## src/rtl/prog_load_seq_if.sv

```systemverilog
`default_nettype none
// ============================================================================
// Module   : prog_load_seq_if
// Purpose  : Instruction-word load channel (valid/ready) from host link to
//            the program-load sequencer.
// Revision : 1.0 - initial release
// ============================================================================
interface prog_load_seq_if #(
    parameter int XLEN = 32
);
    logic            load_valid;
    logic [XLEN-1:0] load_data;
    logic            load_last;
    logic            load_ready;

    modport master (
        output load_valid,
        output load_data,
        output load_last,
        input  load_ready
    );

    modport slave (
        input  load_valid,
        input  load_data,
        input  load_last,
        output load_ready
    );
endinterface
`default_nettype wire

```

## src/rtl/prog_load_seq.sv

```systemverilog
`default_nettype none
// ============================================================================
// Module   : prog_load_seq
// Purpose  : Streams a program into instruction memory with the core held in
//            reset, then runs the core for a programmable cycle budget.
//            Define NOP_FILL_EN to pad unwritten memory with NOPs after load.
// Revision : 1.0 - initial release
// ============================================================================
module prog_load_seq #(
    parameter int XLEN     = 32,
    parameter int DEPTH    = 64,
    parameter int AW       = $clog2(DEPTH),
    parameter int RST_HOLD = 2,
    parameter int CW       = 16
) (
    input  logic            clk,
    input  logic            reset,
    input  logic            start,
    input  logic [CW-1:0]   run_cycles,
    input  logic            abort,
    prog_load_seq_if.slave  ld,
    output logic            imem_we,
    output logic [AW-1:0]   imem_addr,
    output logic [XLEN-1:0] imem_wdata,
    output logic            core_reset,
    output logic            busy,
    output logic            done,
    output logic            trunc,
    output logic [CW-1:0]   cycle_cnt
);

    localparam int      c_HW        = $clog2(RST_HOLD + 1);
    localparam [AW-1:0] c_LAST_ADDR = AW'(DEPTH - 1);
`ifdef NOP_FILL_EN
    localparam [XLEN-1:0] c_NOP = XLEN'(32'h0000_0013);
`endif

    typedef enum logic [2:0] {
        S_IDLE = 3'd0,
        S_LOAD = 3'd1,
        S_FILL = 3'd2,
        S_HOLD = 3'd3,
        S_RUN  = 3'd4,
        S_DONE = 3'd5
    } state_t;

    state_t            r_state;
    logic [AW-1:0]     r_ptr;
    logic [CW-1:0]     r_budget;
    logic [c_HW-1:0]   r_hold_cnt;
    logic              r_we;
    logic [AW-1:0]     r_addr;
    logic [XLEN-1:0]   r_wdata;
    logic              r_core_reset;
    logic              r_busy;
    logic              r_done;
    logic              r_trunc;
    logic [CW-1:0]     r_cycle_cnt;
    logic [CW-1:0]     w_cnt_inc;
    logic              w_budget_hit;

    assign ld.load_ready = (r_state == S_LOAD);

    assign w_cnt_inc    = (&r_cycle_cnt) ? r_cycle_cnt : r_cycle_cnt + CW'(1);
    assign w_budget_hit = (r_budget != '0) && (w_cnt_inc == r_budget);

    always_ff @(posedge clk or negedge reset) begin
        if (!reset) begin
            r_state      <= S_IDLE;
            r_ptr        <= '0;
            r_budget     <= '0;
            r_hold_cnt   <= '0;
            r_we         <= 1'b0;
            r_addr       <= '0;
            r_wdata      <= '0;
            r_core_reset <= 1'b1;
            r_busy       <= 1'b0;
            r_done       <= 1'b0;
            r_trunc      <= 1'b0;
            r_cycle_cnt  <= '0;
        end else begin
            r_we <= 1'b0;
            case (r_state)
                S_IDLE, S_DONE: begin
                    if (start) begin
                        r_budget    <= run_cycles;
                        r_trunc     <= 1'b0;
                        r_cycle_cnt <= '0;
                        r_ptr       <= '0;
                        r_busy      <= 1'b1;
                        r_done      <= 1'b0;
                        r_state     <= S_LOAD;
                    end
                end
                S_LOAD: begin
                    // load_ready is high throughout LOAD, so valid alone is the handshake
                    if (ld.load_valid) begin
                        r_we    <= 1'b1;
                        r_addr  <= r_ptr;
                        r_wdata <= ld.load_data;
                        r_ptr   <= r_ptr + AW'(1);
                        if (r_ptr == c_LAST_ADDR) begin
                            r_trunc    <= !ld.load_last;
                            r_hold_cnt <= '0;
                            r_state    <= S_HOLD;
                        end else if (ld.load_last) begin
`ifdef NOP_FILL_EN
                            r_state    <= S_FILL;
`else
                            r_hold_cnt <= '0;
                            r_state    <= S_HOLD;
`endif
                        end
                    end
                end
`ifdef NOP_FILL_EN
                S_FILL: begin
                    r_we    <= 1'b1;
                    r_addr  <= r_ptr;
                    r_wdata <= c_NOP;
                    r_ptr   <= r_ptr + AW'(1);
                    if (r_ptr == c_LAST_ADDR) begin
                        r_hold_cnt <= '0;
                        r_state    <= S_HOLD;
                    end
                end
`endif
                S_HOLD: begin
                    // First HOLD cycle carries the final write; RST_HOLD more follow it
                    if (r_hold_cnt == c_HW'(RST_HOLD)) begin
                        r_core_reset <= 1'b0;
                        r_state      <= S_RUN;
                    end else begin
                        r_hold_cnt <= r_hold_cnt + c_HW'(1);
                    end
                end
                S_RUN: begin
                    r_cycle_cnt <= w_cnt_inc;
                    if (abort || w_budget_hit) begin
                        r_core_reset <= 1'b1;
                        r_busy       <= 1'b0;
                        r_done       <= 1'b1;
                        r_state      <= S_DONE;
                    end
                end
                default: begin
                    r_state <= S_IDLE;
                end
            endcase
        end
    end

    assign imem_we    = r_we;
    assign imem_addr  = r_addr;
    assign imem_wdata = r_wdata;
    assign core_reset = r_core_reset;
    assign busy       = r_busy;
    assign done       = r_done;
    assign trunc      = r_trunc;
    assign cycle_cnt  = r_cycle_cnt;

endmodule
`default_nettype wire

```

## src/flat_wrapper.sv

```systemverilog
// flat-port wrapper written by rule: the top's interface ports become plain ports
module prog_load_seq_flat 
#(
    parameter int XLEN     = 32,
    parameter int DEPTH    = 64,
    parameter int AW       = $clog2(DEPTH),
    parameter int RST_HOLD = 2,
    parameter int CW       = 16
)
  (clk, reset, start, run_cycles, abort, imem_we, imem_addr, imem_wdata, core_reset, busy, done, trunc, cycle_cnt, ld_load_valid, ld_load_data, ld_load_last, ld_load_ready);
  prog_load_seq_if #(.XLEN(XLEN)) ld_i ();
  input  logic clk;
  input  logic reset;
  input  logic start;
  input  logic [CW-1:0] run_cycles;
  input  logic abort;
  output logic imem_we;
  output logic [AW-1:0] imem_addr;
  output logic [XLEN-1:0] imem_wdata;
  output logic core_reset;
  output logic busy;
  output logic done;
  output logic trunc;
  output logic [CW-1:0] cycle_cnt;
  input wire logic [$bits(ld_i.load_valid)-1:0] ld_load_valid;
  input wire logic [$bits(ld_i.load_data)-1:0] ld_load_data;
  input wire logic [$bits(ld_i.load_last)-1:0] ld_load_last;
  output wire logic [$bits(ld_i.load_ready)-1:0] ld_load_ready;
  assign ld_i.load_valid = ld_load_valid;
  assign ld_i.load_data = ld_load_data;
  assign ld_i.load_last = ld_load_last;
  assign ld_load_ready = ld_i.load_ready;
  prog_load_seq #(.XLEN(XLEN), .DEPTH(DEPTH), .AW(AW), .RST_HOLD(RST_HOLD), .CW(CW)) u_core (.clk(clk), .reset(reset), .start(start), .run_cycles(run_cycles), .abort(abort), .ld(ld_i), .imem_we(imem_we), .imem_addr(imem_addr), .imem_wdata(imem_wdata), .core_reset(core_reset), .busy(busy), .done(done), .trunc(trunc), .cycle_cnt(cycle_cnt));
endmodule
```

## config.mk

```make
export PLATFORM = ihp-sg13g2
export DESIGN_NAME = prog_load_seq_flat
export DESIGN_NICKNAME = d
export VERILOG_FILES = /design/src/rtl/prog_load_seq_if.sv /design/src/rtl/prog_load_seq.sv /design/src/flat_wrapper.sv
export SDC_FILE = /design/constraint.sdc
export NUM_CORES = 1
export LEC_CHECK = 0
export BUFFER_PORTS_ARGS = -buffer_cell sg13g2_buf_1
export CAP_MARGIN = 20
export CELL_PAD_IN_SITES_DETAIL_PLACEMENT = 1
export CELL_PAD_IN_SITES_GLOBAL_PLACEMENT = 2
export CORE_MARGIN = 20
export CORE_UTILIZATION = 36
export CTS_CLUSTER_DIAMETER = 100
export DETAILED_ROUTE_END_ITERATION = 16
export PLACE_DENSITY_LB_ADDON = 0.1
export SLEW_MARGIN = 20
export SYNTH_ARGS = -nofsm -noshare
export SYNTH_HDL_FRONTEND = slang
export SYNTH_SLANG_ARGS = --single-unit
```

## constraint.sdc

```tcl
create_clock -name clk -period 2.25 [get_ports clk]
set_input_delay 0.5625 -clock clk [delete_from_list [all_inputs] [get_ports clk]]
set_output_delay 0.5625 -clock clk [all_outputs]
set_load 0.01 [all_outputs]
```

==> metrics.txt, run 1 <==
Tap Cells 0; hold path cells 1; Worst Hold Launch u_core.r_ptr[5]; WP data required about 2.4 ns; Diodes inserted 0; DRT Pass-1 Iters 4; share of layout cells above drive strength 1 0.0464; Final Hold Vio Count 0; RSZ-0062 raised after global routing no; nets ~630; Clock transition at path regs approximately 0.030 ns; status complete, but fails checks; antenna violations before repair 0; Iter 0 DRT Violations 111; YS warnings 1; Post-DP HPWL approximately 14000 um; Yosys top cell by area dfrbpq_1; CTS Buffer Depth 2; maximum clock rate roughly 0.5 GHz; vias in the first global route just under 4000; clock power share 0.262; total number of H-tree levels 4; CP Launch Type flop; finished layout cell area around 9700 um^2; Clock Latency Late Sink ~0.30 ns; CP Max Fanout 8; GP Congestion about 0.56; Post-Syn Area between 7000 and 8000 um^2; CTS tree done; Worst VDD drop ~3.1 mV; Via-to-Cell Ratio roughly 6; die area 35700 um^2; core box area about 21000 um^2; Setup WS post-layout around 0.25 ns; worst-margin pin slew between 0.3 and 0.4 ns; Syn Inst Count 425; Die X-Extent ~190 um; first-pass GRT wire length roughly 28000 um; max-fanout violation count 1; Worst Setup End Kind flop; drt total wl around 18000 um; fin. max-slew vios 0; Clock Root Buffer buf_8; Overflow after GRT 0; drt drc 0; Psw about 1.4 mW; Reg2Reg Depth 8; Critical R2R Launch u_core.cycle_cnt[0]; PostCTS Resize Cnt 0; most frequent cell after synthesis dfrbpq_1; Hold Path Sink u_core.r_ptr[5]; critical path class flop to flop; logic gate share of total power 0.227; largest net degree at the start of global routing 17; Seq cells post-synth 86; Post-Syn Nets around 480; Flop pwr share 0.512; CTS hold repair buffers 0; Post-synth top cells dfrbpq_1 (86), mux2_1 (58), o21ai_1 (29); ranking of synthesized cells by area dfrbpq_1 (53%), mux2_1 (13%), o21ai_1 (3.3%); post-layout min period around 2.0 ns; die height approximately 190 um; Power Internal ~4.6 mW; final setup fails 0; Reg2Reg Setup Slack 0.25 ns; via count 3587; Initial Util 0.375; WP data arrival 2.18 ns; Rel. slew slack 0.868; Worst Skew approximately 0.0083 ns; Max Cap Viol 0; total power approximately 6 mW; CTS Buf Count 17; sequential fraction of the synthesis area 0.528; PwrDens slightly above 600 nW/um^2; final period utilization 0.888; worst reg2reg endpoint u_core.core_reset; synth unique cells 30; I/O pins 114; Hold Crit Class flop to flop; Switching Fraction 0.233; pre-CTS WS about 0.26 ns; Sink Count 86; Mapped Avg Cell Area between 15 and 20 um^2; quantity of I/O buffers inserted on ports roughly 110; Routed Antenna Nets 0; Post-DP Area slightly below 9000 um^2; Post-CTS Setup Bufs 0; leakage power 728 nW; Synth Flop Type dfrbpq_1; Area growth, synth to finish 21.6%; per-cell routed wire length ~31 um; failing checks max-fanout violations; Fin Setup TNS 0 ns; # rows 38; total track usage 0.0692; area share of the largest cell type after synthesis 0.528
layer usage:
layer,GRT usage,up-vias,routed length [um]
Metal5,0,-,39
Metal4,0,4,142
Metal3,0.123,32,9050
Metal2,0.158,1682,8950
Metal1,-,1869,-
power by group through the flow:
stage               clock network [mW]  registers (mW)  logic [mW]
finish                            1.58            3.09        1.37
global route                      1.67            3.15        1.52
CTS                               1.61            3.10        1.39
detailed placement                   0            3.11        1.38
global placement                     0            3.09        1.37
floorplan                            0            3.09       0.874
critical path: stages, from the launching register on:
cell and delay, ns:
dfrbpq_1 0.26, nand4_1 0.32, buf_2 0.20, nor4_2 0.22, nand3_1 0.14, a221oi_1 0.17, nand4_1 0.15, or4_1 0.28
a21o_1 0.13
logic make-up after synthesis:
group,synth area share
muxes,0.132
AOI/OAI and AO/OA,0.0956
DFF,0.528
xor gates and xnor gates,0.0327
buffers and inverters,0.0427
and+or+nand+nor,0.170
area by class of cell:
cell class	instances	area (um^2)
fill	1455	11600
sequential	86	4210
multi-input combinational	295	3430
timing repair buffer	161	1190
clock buffer	17	749
inverter	13	70.8
clock inverter	10	54.4
per-stage QoR:
stage	std cells	hold WS (ns)	util
2_1_floorplan	425	0.280	-
3_3_place_gp	555	0.297	0.418
5_1_grt	582	0.326	0.456
4_1_cts	582	0.314	0.456
3_5_place_dp	555	0.303	0.418
6_report	582	0.313	0.456
state kept, by name, indices dropped and copies added, names as in the netlist:
register / cells
u_core.busy: 1
u_core.core_reset: 1
u_core.cycle_cnt: 16
u_core.done: 1
u_core.imem_addr: 6
u_core.imem_wdata: 32
u_core.imem_we: 1
u_core.r_budget: 16
u_core.r_hold_cnt: 2
u_core.r_ptr: 6
u_core.r_state: 3
u_core.trunc: 1
cell usage in the layout (no fill, tap or decap), drive strengths merged:
cell / instances
or4: 3
a221oi: 5
nor4: 7
nor2b: 12
buf: 178
a22oi: 10
and3: 8
xor2: 10
dfrbpq: 86
xnor2: 8
mux2: 58
and2: 14
a21o: 13
nand3b: 2
nor2: 24
a21oi: 17
and4: 3
nand3: 13
nand2: 26
or2: 5
inv: 23
o21ai: 29
nand4: 7
nand2b: 8
nor3: 13
how the worst max path moves through the flow:
stage | start | endpoint
floorplan | u_core.cycle_cnt[8] | u_core.busy
detailed placement | u_core.cycle_cnt[0] | u_core.core_reset
global placement | u_core.cycle_cnt[3] | u_core.core_reset
finish | u_core.cycle_cnt[0] | u_core.core_reset
CTS | u_core.cycle_cnt[0] | u_core.core_reset
global route | u_core.cycle_cnt[0] | u_core.busy
Note: power is estimated with default switching activity, not from simulation.
==> inputs of run 2 (changes only) <==
- CORE_ASPECT_RATIO: not set -> 0.75
==> metrics.txt, run 2 (synthesis gave the netlist of run 1 again) <==
status complete, but fails checks; failing checks max-fanout violations; pre-CTS WS 0.243 ns (-0.0174 ns); PwrDens 622 nW/um^2 (+0.14%); RSZ-0062 raised after global routing no; CTS Buffer Depth 2 (unchanged); Worst Skew 0.00571 ns (-0.00254 ns); critical path class flop to flop; Reg2Reg Depth 10 (+2); fin. max-slew vios 0 (unchanged); drt drc 0 (unchanged); max incr delay on CP 0.29 ns (-0.03 ns); drt total wl 18500 um (+1.6%); Tap Cells 0 (unchanged); Hold Crit Class flop to flop; final period utilization 0.904 (+0.0165); Finished Layout Cells 581 (-0.17%); PostCTS Resize Cnt 0 (unchanged); I/O pins 114 (unchanged); total number of H-tree levels 4 (unchanged); Largest register FFs 32 (unchanged); slowest CP cell nor4_2; Rel. slew slack 0.860 (-0.00741); worst-margin pin slew 0.351 ns (+0.0186 ns); WP data required 2.43 ns (about the same); Fillers 1432 (-1.6%); CTS tree done; most frequent cells in the layout buf_1 (158), dfrbpq_1 (86), mux2_1 (58); placed instance count 554 (-0.18%); Post-CTS Setup Bufs 0 (unchanged); CTS Buf Count 17 (unchanged); core box area 21400 um^2 (+0.33%); max-fanout violation count 1 (unchanged); post-layout min period 2.03 ns (+0.0371 ns); Sink Count 86 (unchanged); Diodes inserted 0 (unchanged); Final Hold Vio Count 0 (unchanged); Reg2Reg Setup Slack 0.22 ns (-0.04 ns); Routed Antenna Nets 0 (unchanged); Initial Util 0.374 (-0.00124); # rows 33 (-13%); total track usage 0.0707 (+0.00150); DRT Pass-1 Iters 4 (unchanged); Iter 0 DRT Violations 122 (+9.9%); first-pass GRT wire length 28800 um (+3.8%); finished layout cell area 9690 um^2 (-0.30%); maximum clock rate 0.491 GHz (-1.8%); dominant delay contributor by cell family on the critical path simple AND/OR/NAND/NOR gates; commonest non-fill, non-tap cell in the layout buf_1; CTS hold repair buffers 0 (unchanged); GP Congestion 0.522 (-6.1%); Post-DP HPWL 14900 um (+3.9%); Fin Hold WS 0.314 ns (+0.000528 ns); cells along the critical path nand4_1 -> buf_1 -> buf_1 -> nor4_2 -> and3_1 -> nor3_1 -> nor3_1 -> nand4_1 -> or4_1 -> a21o_1; total power 6.02 mW (-0.16%); vias in the first global route 4081 (+3.7%); nets 627 (-0.16%); worst path buffer plus inverter count 2 (+1); Clock Latency Late Sink 0.30 ns (about the same); hold path cells 1 (unchanged); Via-to-Cell Ratio 6.17 (about the same); worst reg2reg endpoint u_core.core_reset; die height 169 um (-11%); Overflow after GRT 0 (unchanged); Worst Hold Launch u_core.imem_wdata[0]; Hold Path Sink u_core.imem_wdata[0]; WP data arrival 2.22 ns (+0.04 ns); share of layout cells above drive strength 1 0.0396 (-0.00680); CP Launch Type flop; CP Max Fanout 8 (unchanged); Post-DP Area 8880 um^2 (-0.33%); Clock Root Buffer buf_8; Fin Setup TNS 0 ns (unchanged); leakage power 737 nW (+1.3%); per-cell routed wire length 31.8 um (+1.8%); Setup WS post-layout 0.215 ns (-0.0371 ns); Clock transition at path regs 0.03 ns (about the same); die area 35800 um^2 (+0.35%); final setup fails 0 (unchanged); Area growth, synth to finish 21.3%; Max Cap Viol 0 (unchanged); Layout Utilization 0.453 (-0.00287); quantity of I/O buffers inserted on ports 113 (unchanged); largest net degree at the start of global routing 17 (unchanged); Critical R2R Launch u_core.cycle_cnt[3]; via count 3582 (-0.14%); antenna violations before repair 0 (unchanged); Die X-Extent 212 um (+12%); Worst VDD drop 7.25 mV (+130%); Worst Setup End Kind flop
## run 2: worst max path at each step
| stage | startpoint | end | cells past startpoint |
|---|---|---|---|
| after floorplan | u_core.cycle_cnt[8] | u_core.busy | 10 |
| after global routing | u_core.cycle_cnt[3] | u_core.core_reset | 10 |
| after CTS | u_core.cycle_cnt[3] | u_core.core_reset | 10 |
| after global placement | u_core.cycle_cnt[3] | u_core.busy | 10 |
| after detailed placement | u_core.cycle_cnt[3] | u_core.core_reset | 10 |
| final | u_core.cycle_cnt[3] | u_core.core_reset | 10 |
## run 2: cell type report
cell class | instances | area [um^2] | area share
sequential | 86 | 4210 | 0.435
multi-input combinational | 295 | 3430 | 0.354
timing repair buffer | 160 | 1160 | 0.120
clock buffer | 17 | 749 | 0.0774
inverter | 13 | 70.8 | 0.00731
clock inverter | 10 | 54.4 | 0.00562
## run 2: layer usage
metal	GRT usage	wire (um)	vias to the layer above
Metal1	-	-	1867
Metal4	0	69	0
Metal2	0.156	8960	1691
Metal3	0.129	9440	24
Metal5	0	0	-
## run 2: worst reg2reg max path, stage delays in order, from the launching register on
cell and delay, ns:
dfrbpq_1 0.24, nand4_1 0.14, buf_1 0.17, buf_1 0.13, nor4_2 0.29, and3_1 0.20, nor3_1 0.05, nor3_1 0.14
nand4_1 0.16, or4_1 0.27, a21o_1 0.13
## run 2: where the power goes
group	switching, mW	internal, mW
combinational	0.636	0.708
sequential	0.266	2.83
clock	0.507	1.08
